$ cat config.mk
export PLATFORM = ihp-sg13g2
export DESIGN_NAME = rv32_lsu
export DESIGN_NICKNAME = d
export VERILOG_FILES = /design/src/rtl/rv32_pkg.sv /design/src/rtl/rv32_lsu_align.sv /design/src/rtl/rv32_lsu.sv
export SDC_FILE = /design/constraint.sdc
export NUM_CORES = 1
export LEC_CHECK = 0
export BUFFER_PORTS_ARGS = -buffer_cell sg13g2_buf_4
export CAP_MARGIN = 0
export CORE_ASPECT_RATIO = 0.7
export CORE_MARGIN = 20
export CORE_UTILIZATION = 47
export DETAILED_ROUTE_END_ITERATION = 6
export PLACE_DENSITY = 0.86
export SLEW_MARGIN = 20
export SYNTH_ARGS = -nofsm -noshare
export SYNTH_HDL_FRONTEND = slang
export SYNTH_SLANG_ARGS = --single-unit
$ cat constraint.sdc
create_clock -name clk -period 1.19 [get_ports clk]
set_clock_uncertainty 0.05 [all_clocks]
set_input_delay 0.1785 -clock clk [delete_from_list [all_inputs] [get_ports clk]]
set_output_delay 0.1785 -clock clk [all_outputs]
set_load 0.005 [all_outputs]
$ cat src/rtl/rv32_pkg.sv
// Shared types and constants for the RV32 load/store unit.
// The access-size encoding matches the decoder's mem_size field.
package rv32_pkg;

   typedef enum logic [1:0] {
      LSU_IDLE,
      LSU_REQ,
      LSU_WAIT,
      LSU_DONE
   } lsu_state_e;

   localparam logic [1:0] MEM_B = 2'd0;
   localparam logic [1:0] MEM_H = 2'd1;
   localparam logic [1:0] MEM_W = 2'd2;

   // Size code 3 is never legal; halves need an even address, words a 4-byte aligned one.
   function automatic logic is_misaligned(input logic [1:0] size, input logic [1:0] addr_lo);
      logic bad;
      case (size)
         MEM_B:   bad = 1'b0;
         MEM_H:   bad = addr_lo[0];
         MEM_W:   bad = |addr_lo;
         default: bad = 1'b1;
      endcase
      return bad;
   endfunction

endpackage

$ cat src/rtl/rv32_lsu_align.sv
// Byte-lane logic: byte enables and store replication for the outgoing word,
// extraction and sign/zero extension for the returning word.
module rv32_lsu_align
   import rv32_pkg::*;
(
   input  logic [1:0]  size,
   input  logic [1:0]  addr_lo,
   input  logic        sign,
   input  logic [31:0] store_data,
   input  logic [31:0] load_word,
   output logic [3:0]  be,
   output logic [31:0] store_lanes,
   output logic [31:0] load_ext
);

   logic [31:0] shifted;

   // NOTE: every output gets a default before the case, so no path can infer a latch.
   always_comb begin
      shifted     = load_word >> {addr_lo, 3'b000};
      be          = 4'b0000;
      store_lanes = store_data;
      load_ext    = shifted;
      case (size)
         MEM_B: begin
            be          = 4'b0001 << addr_lo;
            store_lanes = {4{store_data[7:0]}};
            load_ext    = {{24{sign & shifted[7]}}, shifted[7:0]};
         end
         MEM_H: begin
            be          = 4'b0011 << {addr_lo[1], 1'b0};
            store_lanes = {2{store_data[15:0]}};
            load_ext    = {{16{sign & shifted[15]}}, shifted[15:0]};
         end
         MEM_W: begin
            be          = 4'b1111;
            store_lanes = store_data;
            load_ext    = shifted;
         end
         default: begin
            be = 4'b0000;
         end
      endcase
   end

endmodule

$ cat src/rtl/rv32_lsu.sv
// MEM-stage load/store unit: one outstanding access on a req/gnt + rvalid data
// bus, with misalignment rejection and a per-access bus timeout.
module rv32_lsu
   import rv32_pkg::*;
#(
   parameter int unsigned TIMEOUT_CYCLES = 64
) (
   input  logic        clk,
   input  logic        rst,
   input  logic        mem_valid,
   input  logic        memread,
   input  logic        memwrite,
   input  logic [1:0]  mem_size,
   input  logic        mem_sign,
   input  logic [31:0] addr,
   input  logic [31:0] wdata,
   output logic        lsu_stall,
   output logic [31:0] lsu_rdata,
   output logic        lsu_done,
   output logic        misaligned,
   output logic        bus_err,
   output logic        dmem_req,
   output logic        dmem_we,
   output logic [31:0] dmem_addr,
   output logic [3:0]  dmem_be,
   output logic [31:0] dmem_wdata,
   input  logic        dmem_gnt,
   input  logic        dmem_rvalid,
   input  logic [31:0] dmem_rdata
);

   localparam logic [7:0] TMO_LAST = 8'(TIMEOUT_CYCLES - 1);

   lsu_state_e  state_q, state_d;
   logic [7:0]  tmo_cnt;
   logic [1:0]  size_q;
   logic [1:0]  addr_lo_q;
   logic        sign_q;

   logic        start, start_bad, tmo_last;
   logic        accept, load_hit, timeout;
   logic [3:0]  st_be;
   logic [31:0] st_lanes, ld_ext;
   logic [31:0] store_unused_ext, load_unused_lanes;
   logic [3:0]  load_unused_be;

   assign start     = mem_valid & (memread | memwrite);
   assign start_bad = is_misaligned(mem_size, addr[1:0]);
   assign tmo_last  = (tmo_cnt == TMO_LAST);

   // Store path works on the live decode inputs so the bus fields can be captured at start.
   rv32_lsu_align u_store_align (
      .size        (mem_size),
      .addr_lo     (addr[1:0]),
      .sign        (mem_sign),
      .store_data  (wdata),
      .load_word   (32'h0),
      .be          (st_be),
      .store_lanes (st_lanes),
      .load_ext    (store_unused_ext)
   );

   rv32_lsu_align u_load_align (
      .size        (size_q),
      .addr_lo     (addr_lo_q),
      .sign        (sign_q),
      .store_data  (32'h0),
      .load_word   (dmem_rdata),
      .be          (load_unused_be),
      .store_lanes (load_unused_lanes),
      .load_ext    (ld_ext)
   );

   // NOTE: all clocked state uses non-blocking assignment so every flop samples pre-edge values.
   always_ff @(posedge clk) begin
      if (rst) state_q <= LSU_IDLE;
      else     state_q <= state_d;
   end

   // A grant or read response in the last budgeted cycle still completes normally.
   always_comb begin
      state_d    = state_q;
      lsu_stall  = 1'b0;
      lsu_done   = 1'b0;
      misaligned = 1'b0;
      dmem_req   = 1'b0;
      accept     = 1'b0;
      load_hit   = 1'b0;
      timeout    = 1'b0;
      case (state_q)
         LSU_IDLE: begin
            if (start) begin
               if (start_bad) begin
                  misaligned = 1'b1;
               end else begin
                  accept    = 1'b1;
                  lsu_stall = 1'b1;
                  state_d   = LSU_REQ;
               end
            end
         end
         LSU_REQ: begin
            lsu_stall = 1'b1;
            dmem_req  = 1'b1;
            if (dmem_gnt) begin
               state_d = dmem_we ? LSU_DONE : LSU_WAIT;
            end else if (tmo_last) begin
               timeout = 1'b1;
               state_d = LSU_DONE;
            end
         end
         LSU_WAIT: begin
            lsu_stall = 1'b1;
            if (dmem_rvalid) begin
               load_hit = 1'b1;
               state_d  = LSU_DONE;
            end else if (tmo_last) begin
               timeout = 1'b1;
               state_d = LSU_DONE;
            end
         end
         LSU_DONE: begin
            lsu_done = 1'b1;
            state_d  = LSU_IDLE;
         end
         default: state_d = LSU_IDLE;
      endcase
   end

   always_ff @(posedge clk) begin
      if (rst) begin
         dmem_we    <= 1'b0;
         dmem_addr  <= '0;
         dmem_be    <= '0;
         dmem_wdata <= '0;
         size_q     <= MEM_B;
         addr_lo_q  <= '0;
         sign_q     <= 1'b0;
         tmo_cnt    <= '0;
         lsu_rdata  <= '0;
         bus_err    <= 1'b0;
      end else begin
         bus_err <= timeout;
         if (accept) begin
            dmem_we    <= memwrite & ~memread;
            dmem_addr  <= {addr[31:2], 2'b00};
            dmem_be    <= st_be;
            dmem_wdata <= st_lanes;
            size_q     <= mem_size;
            addr_lo_q  <= addr[1:0];
            sign_q     <= mem_sign;
            tmo_cnt    <= '0;
         end else if (state_q == LSU_REQ || state_q == LSU_WAIT) begin
            tmo_cnt <= tmo_cnt + 8'd1;
         end
         if (load_hit)     lsu_rdata <= ld_ext;
         else if (timeout) lsu_rdata <= '0;
      end
   end

endmodule

---- Word level (Yosys, flattened, before mapping) ----
Index checks and enable logic that the tools add are counted.
storage, ports and cells
  register bits ........................... 115
  input port bits ......................... 106
  output and inout port bits .............. 106
  word-level logic and storage cells ...... 67
cells by class
  add/subtract/negate cells ............... 1
  eq/ne operators ......................... 9
  shift operators ......................... 3
  mux-type cells .......................... 28
  bitwise operators ....................... 6
  reduce and logical (&&, ||, !) cells .... 9
operators by type and width
  kind                 number
  $pmux 32 s2          2
  $mux 32              2
  $shr 32x5->32        1
  $mux 1               14
  $pmux 4 s3           1
  $mux 2               5
  $add 8x1->8 const B  1
  $eq 8x6->1 const B   1
  $pmux 2 s4           1
  $eq 2x1->1 const B   3
  $eq 2x2->1 const B   3
  $logic_not 2->1      3
  $reduce_or 2->1      3
  $and 1x1->1          4
  $ne 2x2->1 const B   2
  $pmux 1 s2           2
  $shl 1x2->4 const A  1
  $shl 2x2->4 const A  1
  $pmux 1 s3           1
  $reduce_and 2->1     1
  $reduce_bool 2->1    1
  $logic_or 1x1->1     1
  $not 1->1            1
  $or 1x1->1           1

---- Longest topological paths before layout ----
Gate-level depths: netlist of the first run.
  word-level depth ........................ 6
  mapped depth ............................ 9
  depth with buffers taken out ............ 5

---- Cells and area by module ----
A second synthesis of the first run with hierarchy kept.
unflattened totals
  cells, all modules ...................... 1,031
  area total of the unflattened synthesis .. 15,253.7 um^2
by module, submodules not included
  module          instances  cells an instance  area an instance (um^2)  seq. area each (um^2)
  rv32_lsu        1          633                10,801.1                 5,633.7
  rv32_lsu_align  2          199                2,226.3                  0.0

---- Worst setup path before layout of the first run ----
OpenSTA, ideal clock, no wires.
  path kind ............................... flip-flop to flip-flop
  from .................................... register state_q[0]
  to ...................................... register lsu_rdata[24]
  library setup time ...................... 117 ps
  arrival ................................. 1,089 ps
  slack ................................... -66 ps
  cell stages (with the launch flop) ...... 9
  buffers on the path ..................... 3
  clock period less this slack ............ 1,256 ps
  cell sequence ........................... dfrbpq_1 buf_16 nand3b_1 buf_4 nor4_2 nor2b_2 buf_8 a22oi_1 nand2_1
between the ends
  word-level cells in the longest chain between the ends .. 3
  elaborated cells between the ends (all ways) .. 6
  classes of those cells .................. eq/ne: 2; mux: 3; reduce/logical: 1
RTL lines
  item                                                           RTL line         source
  start, declared                                                rv32_lsu.sv:34   lsu_state_e state_q, state_d;
  start signal, assigned                                         rv32_lsu.sv:77   else state_q <= state_d;
  $eq 2x2->1 / $eq 2x1->1 (equally long branches)                rv32_lsu.sv:90   case (state_q)
  $pmux 1 s2 / $mux 1 (equally long branches)                    rv32_lsu.sv:90
  $reduce_bool 2->1 (no line) / $mux 32 (equally long branches)  --
  end signal, assigned                                           rv32_lsu.sv:156  if (load_hit) lsu_rdata <= ld_ext;
  end, declared                                                  rv32_lsu.sv:18   output logic [31:0] lsu_rdata,
Several ways; a longest one is shown, not always the timed one.
A chain may end at the register's enable or synchronous reset.

---- Final worst setup path of the first run ----
  from .................................... register tmo_cnt[4]
  to ...................................... register lsu_rdata[18]
between the ends
  word-level cells in the longest chain between the ends .. 5
  elaborated cells between the ends (all ways) .. 6
  classes of those cells .................. eq/ne: 1; mux: 4; reduce/logical: 1
RTL lines
  item                              RTL line                          source
  start, declared                   rv32_lsu.sv:35                    logic [7:0] tmo_cnt;
  start signal, assigned            rv32_lsu.sv:154                   tmo_cnt <= tmo_cnt + 8'd1;
  $eq 8x6->1 (*)                    rv32_lsu.sv:49                    assign tmo_last = (tmo_cnt == TMO_LAST);
  $mux 1 (*)                        rv32_lsu.sv:107, rv32_lsu.sv:117
  $mux 1, on equally long branches  rv32_lsu.sv:114, rv32_lsu.sv:105
  $pmux 1 s2 (*)                    rv32_lsu.sv:90
  $reduce_bool 2->1 (no line) (*)   --
Mark *: on every way between the ends. The rest lies on a longest branch, timed or not.

==> impl_results.rst, run 1 <==
.. list-table::
   :header-rows: 1

   * - Metric
     - Value
   * - Worst hold-check path type
     - input port to flop
   * - Number of buffer and inverter instances along the worst setup path
     - 3
   * - Cell family with the largest share of critical-path delay
     - simple AND/OR/NAND/NOR gates
   * - Period utilization
     - 117.6%
   * - Top cell types by occurrence after synthesis
     - nand2_1, dfrbpq_1, a21oi_1
   * - Violations in the final reports
     - fanout limit, setup timing
   * - Yosys Warn Count
     - 1
   * - Worst EP required
     - 1.39 ns
   * - Most frequent cell after synthesis
     - nand2_1
   * - Portion of the post-synthesis area used by sequential elements
     - 52.66%
   * - RSZ-0062 raised after global routing
     - true
   * - Critical path cell sequence
     - nand4_1 > nor4_2 > buf_1 > a21oi_2 > buf_8 > buf_8 > a22oi_1 > nand2_2
   * - Max_cap viols
     - 0
   * - CTS tree
     - done
   * - Die Footprint
     - 36630 um^2
   * - Actual transition at the worst max-transition pin
     - 0.3080 ns
   * - Cell area after layout
     - 19700 um^2
   * - Total global routing track utilization
     - 13.68%
   * - Maximum clock frequency
     - 714.9 MHz
   * - Clock edge transition at the registers on the reported setup and hold paths
     - 0.03 ns
   * - CTS max path bufs
     - 3
   * - Largest stage delay on the critical path
     - 0.21 ns
   * - Die outline height
     - 166.2 um
   * - Vias after detailed routing
     - 8128
   * - Pwr dens
     - 671.2 nW/um^2
   * - I/O Buffers
     - 209
   * - Post-detailed-route count of antenna-violating nets
     - 0
   * - Tightest hold margin
     - 0.03357 ns
   * - Area of the core
     - 21770 um^2
   * - Critical path fanouts, max
     - 8
   * - Area share of the largest cell type after synthesis
     - 52.66%
   * - Share of post-route cells with drive strength above 1
     - 46.34%
   * - Filler cell count in the final layout
     - 431
   * - Total Routed Length
     - 50240 um
   * - Number of rows in the core area
     - 32
   * - Post-route worst setup slack
     - -0.2088 ns
   * - Average wire per standard cell
     - 42.79 um
   * - VDD IR-drop max
     - 0.01244 V
   * - Largest area contributor in the synthesized netlist
     - dfrbpq_1
   * - Synthesized instance count
     - 654
   * - Nature of the critical path endpoint
     - flop
   * - Final setup vio count
     - 119
   * - Top cell by count, worst path
     - buf_8
   * - Count of unique library cells instantiated by Yosys
     - 35
   * - Count of final hold-check violations
     - 0
   * - Final HPWL from detailed placement
     - 23080 um
   * - I/O pins
     - 212
   * - Final min period
     - 1.399 ns
   * - Classification of the worst setup path
     - flop to flop
   * - Count of routing violations after the opening detailed-route iteration
     - 1036
   * - Total cell area at the placement stage
     - 14960 um^2
   * - Place WS
     - -0.04285 ns
   * - RD Place Congestion
     - 0.5822
   * - Global route total overflow
     - 0
   * - Flip-flop and latch count after synthesis
     - 115
   * - Number of max-fanout violations in the final report
     - 1
   * - Root Buffer
     - buf_8
   * - Antenna violations before repair
     - 0
   * - Most common flop cell mapped by yosys
     - dfrbpq_1
   * - Initial cell density of the core
     - 49.14%
   * - Leading post-synthesis cells by cell area
     - dfrbpq_1, nand2_1, a21oi_1, mux2_1, nor2_1
   * - Via count of the first global-routing pass
     - 6878
   * - Die X-Extent
     - 220.3 um
   * - DRC errors left
     - 0
   * - Average size of a mapped cell
     - 16.36 um^2
   * - Crit path launch type
     - flop
   * - CTS H-tree depth
     - 5
   * - Skew-Pair Late Insertion Delay
     - 0.37 ns
   * - Status
     - complete, but fails checks
   * - Number of nets in the final layout
     - 1269
   * - Pleak
     - 413.4 nW
   * - Clock sink count
     - 115
   * - Mean number of vias per cell
     - 6.923
   * - Crit-path slowest cell
     - nand4_1
   * - CTS Buf Count
     - 49
   * - Number of max-slew violations in the final report
     - 0
   * - Data arrival time of the critical path
     - 1.59 ns
   * - Tapcells
     - 0
   * - DR pass1 iterations
     - 5
   * - First-pass GRT wire length
     - 55380 um
   * - Slew margin rel.
     - 87.72%
   * - Pin count of the biggest net entering global routing
     - 17
   * - Area added between synthesis and finish
     - 84.14%
   * - ANT cells
     - 0
   * - Sum Neg Setup Slack
     - -10.13 ns
   * - Summed instance area of the synthesized netlist
     - 10700 um^2
sequential cells by signal, indices dropped and copies added (netlist names):
signal	flops
size_q	2
dmem_wdata	32
tmo_cnt	8
sign_q	1
dmem_be	4
dmem_we	1
dmem_addr	30
addr_lo_q	2
lsu_rdata	32
state_q	2
bus_err	1
final timing paths:
check,to,slack [ns],cells past startpoint,startpoint
max,lsu_rdata[18]$_SDFFE_PP0P_,-0.21,8,tmo_cnt[4]$_SDFFE_PP0P_
min,dmem_wdata[28]$_SDFFE_PP0P_,0.03,5,wdata[28]
max reg2reg,lsu_rdata[18]$_SDFFE_PP0P_,-0.21,8,tmo_cnt[4]$_SDFFE_PP0P_
min reg2reg,dmem_wdata[26]$_SDFFE_PP0P_,0.26,2,dmem_wdata[26]$_SDFFE_PP0P_
placed cells by master (no fill, tap or decap), types with 38 or more instances in the layout:
cell	Yosys	final
a21oi_1	97	38
a21oi_2	1	60
buf_1	39	62
buf_4	3	213
buf_8	4	69
dfrbpq_1	115	109
dlygate4sd3_1	0	52
nand2_1	148	71
nand2_2	0	77
tiehi	1	115
worst register-to-register path: stages (launching register included):
cell and delay, ns:
dfrbpq_2 0.20, nand4_1 0.21, nor4_2 0.16, buf_1 0.13
a21oi_2 0.08, buf_8 0.11, buf_8 0.09, a22oi_1 0.15
nand2_2 0.08
where the power goes:
| group | switching, W | internal [W] |
|---|---|---|
| Clock | 0.00188 | 0.00402 |
| Sequential | 0.0000996 | 0.00544 |
| Combinational | 0.000853 | 0.000925 |
| Total | 0.00284 | 0.0104 |
timing repair:
action | CTS | global route
setup buffers | 14 | 37
setup endpoints to repair | 95 | 114
hold endpoints to repair | 52 | 1
hold buffers | 51 | 1
pin swaps | 16 | 127
gates resized for setup | 44 | 270
through the flow:
| stage | utilization, % | total power (W) | std cells |
|---|---|---|---|
| after floorplan | - | 0.005999 | 769 |
| after global placement | 68.73 | 0.006563 | 1015 |
| after detailed placement | 68.73 | 0.006585 | 1015 |
| after CTS | 81.18 | 0.01234 | 1140 |
| after global routing | 90.49 | 0.01344 | 1174 |
| final | 90.49 | 0.01322 | 1174 |
cell families after synthesis:
family | after synthesis | synth area share (%)
DFF | 115 | 52.66
muxes | 35 | 6.122
AOI/OAI and AO/OA | 148 | 13.14
other | 2 | 0.1357
and+or+nand+nor | 283 | 21.30
xor gates and xnor gates | 9 | 1.221
buffers and inverters | 62 | 5.427
layer usage:
layer,up-vias,track usage [%],routed length (um)
Metal2,3970,36.24,24150
Metal4,30,1.801,7798
Metal3,906,18.80,18190
Metal1,3222,-,-
Metal5,-,0,91
final cells by class:
class | count | area (um^2) | share of cell area, %
clock inverters | 13 | 70.76 | 0.3591
repair buffers | 399 | 6220 | 31.57
flip-flops and latches | 115 | 5645 | 28.65
clock buffers | 49 | 1504 | 7.634
multi-input cells | 475 | 5376 | 27.29
inverters | 6 | 38.10 | 0.1934
tie cells | 117 | 849.1 | 4.310
Note: power is estimated with default switching activity, not from simulation.
==> inputs of run 2 (changes only) <==
Settings changed: CORE_MARGIN 20 to 30.
==> impl_results.rst, run 2 (synthesized netlist as in run 1, its figures left out) <==
.. list-table::
   :header-rows: 1

   * - Metric
     - Value
   * - Worst EP required
     - 1.37 ns
   * - Number of rows in the core area
     - 33
   * - Final setup vio count
     - 111
   * - Filler cell count in the final layout
     - 588
   * - Clock edge transition at the registers on the reported setup and hold paths
     - 0.02 ns
   * - Actual transition at the worst max-transition pin
     - 0.2744 ns
   * - Most common library cell in the layout ignoring fill and taps
     - buf_4
   * - Wire length on Metal4
     - 5499 um
   * - Total cell area at the placement stage
     - 14960 um^2
   * - Pwr dens
     - 676.9 nW/um^2
   * - I/O Buffers
     - 209
   * - Nature of the critical path endpoint
     - flop
   * - Via count of the first global-routing pass
     - 6645
   * - Vias after detailed routing
     - 7354
   * - Area of the core
     - 22450 um^2
   * - Pin count of the biggest net entering global routing
     - 17
   * - Root Buffer
     - buf_8
   * - DRC errors left
     - 0
   * - Die outline height
     - 186.2 um
   * - Sequential cell area
     - 5639 um^2
   * - Antenna violations before repair
     - 0
   * - ANT cells
     - 0
   * - Total global routing track utilization
     - 10.51%
   * - Status
     - complete, but fails checks
   * - Area occupied by multi-input gates
     - 5133 um^2
   * - Tapcells
     - 0
   * - Average wire per standard cell
     - 38.42 um
   * - Initial cell density of the core
     - 47.65%
   * - I/O pins
     - 212
   * - Commonest cells after routing, fill and taps aside
     - buf_4, tiehi, dfrbpq_1
   * - Skew-Pair Late Insertion Delay
     - 0.39 ns
   * - Number of nets in the final layout
     - 1263
   * - Max_cap viols
     - 0
   * - Worst reg2reg path depth
     - 9
   * - Total Routed Length
     - 44870 um
   * - Global route total overflow
     - 0
   * - VDD IR-drop max
     - 0.009169 V
   * - Clock sink count
     - 115
   * - Worst Hold Path Cells
     - 3
   * - CTS tree
     - done
   * - Area added between synthesis and finish
     - 78.75%
   * - Amount of wire on Metal3 after detailed routing
     - 16110 um
   * - Maximum clock frequency
     - 735.7 MHz
   * - Cell area after layout
     - 19130 um^2
   * - Metal2 routed wirelength after detailed routing
     - 23250 um
   * - Slew margin rel.
     - 89.05%
   * - Period utilization
     - 114.2%
   * - Count of final hold-check violations
     - 0
   * - Violations in the final reports
     - fanout limit, setup timing
   * - Crit path launch type
     - flop
   * - Share of post-route cells with drive strength above 1
     - 41.44%
   * - DR pass1 iterations
     - 5
   * - RD Place Congestion
     - 0.5779
   * - Classification of the worst setup path
     - flop to flop
   * - Die Footprint
     - 44760 um^2
   * - RSZ-0062 raised after global routing
     - true
   * - Die X-Extent
     - 240.3 um
   * - CTS H-tree depth
     - 5
   * - Worst hold-check path type
     - input port to flop
   * - Pleak
     - 462.7 nW
   * - CTS max path bufs
     - 3
   * - CTS Buf Count
     - 49
   * - Post-detailed-route count of antenna-violating nets
     - 0
   * - Final min period
     - 1.359 ns
   * - Post-route worst setup slack
     - -0.1692 ns
   * - Number of max-slew violations in the final report
     - 0
   * - Tightest hold margin
     - 0.01347 ns
   * - Data arrival time of the critical path
     - 1.54 ns
   * - First-pass GRT wire length
     - 51540 um
   * - Top Registers
     - dmem_wdata x32, lsu_rdata x32, dmem_addr x30
   * - Mean number of vias per cell
     - 6.296
   * - Count of routing violations after the opening detailed-route iteration
     - 708
   * - Number of max-fanout violations in the final report
     - 1
   * - Final HPWL from detailed placement
     - 24910 um
   * - Critical path fanouts, max
     - 8
run 2: cell count changes in the layout (fill, tap and decap cells not counted), sizes merged:
cell         previous run  this run
buf                   396       391
dlygate4sd3            52        51
run 2: through the flow:
step	power [W]	util, %	TNS, ns	std cells	setup slack (ns)
floorplan	0.005999	-	-0.4129	769	-0.05162
global placement	0.006558	66.63	-0.4650	1019	-0.02561
detailed placement	0.006582	66.63	-5.457	1019	-0.1164
CTS	0.01235	78.39	-0.2248	1143	-0.05722
global route	0.01326	85.18	-13.82	1168	-0.2845
finish	0.01295	85.18	-6.643	1168	-0.1692
run 2: cell type report:
| type | count | area share, % |
|---|---|---|
| clock buffers | 49 | 7.865 |
| clock inverters | 13 | 0.3700 |
| inverters | 6 | 0.1992 |
| multi-input cells | 475 | 26.84 |
| flip-flops and latches | 115 | 29.48 |
| tie cells | 117 | 4.440 |
| repair buffers | 393 | 30.80 |
run 2: power by group:
group / internal (W) / switching [W]
Sequential: 0.00544 / 0.0000921
Clock: 0.00402 / 0.00178
Combinational: 0.000873 / 0.000740
run 2: worst paths after layout:
path / from / end / slack (ns)
setup / recovery: state_q[1]$_SDFFE_PP0P_ / lsu_rdata[0]$_SDFFE_PP0P_ / -0.17
hold / removal: dmem_rdata[24] / lsu_rdata[24]$_SDFFE_PP0P_ / 0.01
setup reg to reg: state_q[1]$_SDFFE_PP0P_ / lsu_rdata[0]$_SDFFE_PP0P_ / -0.17
hold reg to reg: dmem_addr[29]$_SDFFE_PP0P_ / dmem_addr[29]$_SDFFE_PP0P_ / 0.25
run 2: what timing repair did:
| action | CTS | global route |
|---|---|---|
| endpoints found under the setup margin | 50 | 112 |
| cloned | 0 | 0 |
| endpoints found under the hold margin | 53 | 0 |
| pin swaps | 8 | 123 |
| resized for setup | 36 | 205 |
| setup buffers | 11 | 26 |
| hold buffers | 51 | 0 |
run 2: layer usage:
metal	up-vias	global-route usage (%)	part of all wire, %
Metal5	-	0	0.033
Metal4	4	1.034	12
Metal3	598	14.45	36
Metal2	3540	28.43	52
Metal1	3212	-	-
run 2: critical path: stages, from the launching register on:
cell      delay (ns)
dfrbpq_2        0.23
buf_8           0.10
buf_1           0.08
buf_8           0.07
mux2_1          0.18
buf_1           0.11
nand2_2         0.07
buf_8           0.10
nand3_1         0.12
a21oi_2         0.09
==> inputs of run 3 (changes only) <==
Settings changed: REMOVE_ABC_BUFFERS set to 1.
==> impl_results.rst, run 3 (synthesized netlist as in run 1, its figures left out) <==
.. list-table::
   :header-rows: 1

   * - Metric
     - Value
   * - Status
     - complete, but fails checks
   * - Violations in the final reports
     - fanout limit, setup timing
   * - Maximum clock frequency
     - 799.3 MHz
   * - Total placed cells including tap cells
     - 1026
   * - Clock edge transition at the registers on the reported setup and hold paths
     - 0.02 ns
   * - Top Registers
     - dmem_wdata x32, lsu_rdata x32, dmem_addr x30
   * - Pwr dens
     - 689.3 nW/um^2
   * - CTS tree
     - done
   * - Final min period
     - 1.251 ns
   * - Final cell count without fillers
     - 1164
   * - Die X-Extent
     - 240.3 um
   * - Final HPWL from detailed placement
     - 25010 um
   * - Pleak
     - 474.7 nW
   * - Data arrival time of the critical path
     - 1.02 ns
   * - Metal2 routed wirelength after detailed routing
     - 18730 um
   * - Tapcells
     - 0
   * - Period utilization
     - 105.1%
   * - VDD IR-drop max
     - 0.01685 V
   * - Total global routing track utilization
     - 10.07%
   * - RD Place Congestion
     - 0.5834
   * - Share of post-route cells with drive strength above 1
     - 30.76%
   * - DR pass1 iterations
     - 5
   * - Cell family with the largest share of critical-path delay
     - flip-flops
   * - Nature of the critical path endpoint
     - output pin
   * - Clock sink count
     - 115
   * - Classification of the worst setup path
     - flop to output pin
   * - Area of the core
     - 22450 um^2
   * - Amount of wire on Metal3 after detailed routing
     - 14940 um
   * - Critical path fanouts, max
     - 4
   * - Mean number of vias per cell
     - 5.492
   * - Number of buffer and inverter instances along the worst setup path
     - 3
   * - Area occupied by multi-input gates
     - 4634 um^2
   * - CTS Buf Count
     - 49
   * - Crit-path slowest cell
     - dfrbpq_2
   * - Fraction of the core area covered by cells at the end of the flow
     - 80.96%
   * - Initial cell density of the core
     - 47.65%
   * - Vias after detailed routing
     - 6393
   * - First-pass GRT wire length
     - 50410 um
   * - Via count of the first global-routing pass
     - 6490
   * - Crit path launch type
     - flop
   * - Number of rows in the core area
     - 33
   * - Worst hold-check path type
     - input port to flop
   * - CTS H-tree depth
     - 5
   * - Final setup vio count
     - 10
   * - Post-detailed-route count of antenna-violating nets
     - 0
   * - Most common library cell in the layout ignoring fill and taps
     - buf_4
   * - Antenna violations before repair
     - 0
   * - Filler cell count in the final layout
     - 774
   * - Average wire per standard cell
     - 30.39 um
   * - Count of routing violations after the opening detailed-route iteration
     - 356
   * - I/O Buffers
     - 209
   * - RSZ-0062 raised after global routing
     - true
   * - Actual transition at the worst max-transition pin
     - 0.2126 ns
   * - Total cell area at the placement stage
     - 15080 um^2
   * - Number of max-slew violations in the final report
     - 0
   * - Worst EP required
     - 0.96 ns
   * - Total Power Consumption
     - 0.01253 W
   * - Skew-Pair Late Insertion Delay
     - 0.37 ns
   * - Sum Neg Setup Slack
     - -0.2310 ns
   * - CTS max path bufs
     - 3
   * - Die Footprint
     - 44760 um^2
   * - ANT cells
     - 0
   * - Wire length on Metal4
     - 1700 um
   * - Largest stage delay on the critical path
     - 0.23 ns
   * - Slew margin rel.
     - 91.52%
   * - Highest routing layer actually used
     - Metal5
   * - Root Buffer
     - buf_8
   * - Cell area after layout
     - 18180 um^2
   * - Number of max-fanout violations in the final report
     - 1
   * - Count of final hold-check violations
     - 0
   * - Critical path cell sequence
     - buf_8 > inv_8 > o21ai_1 > nor2_2 > nor2_2 > buf_8
   * - Commonest cells after routing, fill and taps aside
     - buf_4, nand2_1, tiehi
   * - Total Routed Length
     - 35370 um
   * - Area added between synthesis and finish
     - 69.90%
   * - Sequential cell area
     - 5643 um^2
   * - Global route total overflow
     - 0
   * - DRC errors left
     - 0
   * - Pin count of the biggest net entering global routing
     - 17
   * - Post-route worst setup slack
     - -0.06110 ns
   * - Number of nets in the final layout
     - 1259
   * - I/O pins
     - 212
   * - Max_cap viols
     - 0
   * - Die outline height
     - 186.2 um
==> run 3: area by class of cell <==
class	instances	area share (%)
flip-flops and latches	115	31.04
inverters	6	0.2495
multi-input cells	475	25.49
clock inverters	13	0.3893
repair buffers	389	29.88
clock buffers	49	8.274
tie cells	117	4.671
==> run 3: worst paths after layout <==
check / startpoint / end / slack (ns) / depth (start not counted)
hold / removal: dmem_rdata[28] / lsu_rdata[28]$_SDFFE_PP0P_ / 0.02 / 3
setup reg to reg: tmo_cnt[0]$_SDFFE_PP0P_ / tmo_cnt[4]$_SDFFE_PP0P_ / -0.04 / 8
hold reg to reg: sign_q$_SDFFE_PP0P_ / sign_q$_SDFFE_PP0P_ / 0.25 / 2
setup / recovery: state_q[0]$_SDFFE_PP0P_ / lsu_stall / -0.06 / 6
==> run 3: power by group <==
group          total, W  internal (W)  switching, W
registers       0.00552       0.00545     0.0000707
clock network   0.00565       0.00401       0.00165
logic           0.00136      0.000764      0.000595
total            0.0125        0.0102       0.00231
==> run 3: repair_timing <==
action | CTS | global route
endpoints found under the hold margin | 51 | 1
pin swaps | 13 | 54
endpoints found under the setup margin | 43 | 86
resized for setup | 18 | 61
setup buffers | 10 | 16
hold buffers | 49 | 1
==> run 3: through the flow <==
stage	hold slack [ns]	setup slack, ns
floorplan	0.1812	-1.241
global placement	0.2375	-0.01716
detailed placement	0.2413	-0.2106
CTS	0.003088	-0.02553
global route	-0.001115	-0.1501
finish	0.01982	-0.06110
==> run 3: tightest hold or removal path: stages <==
cell	delay, ns
buf_4	0.08
a22oi_1	0.07
nand2_1	0.04
==> run 3: routing by layer <==
layer | GRT usage (%) | vias to the layer above
Metal1 | - | 3199
Metal2 | 25.53 | 2954
Metal3 | 15.59 | 236
Metal4 | 0.4373 | 4
Metal5 | 0 | -
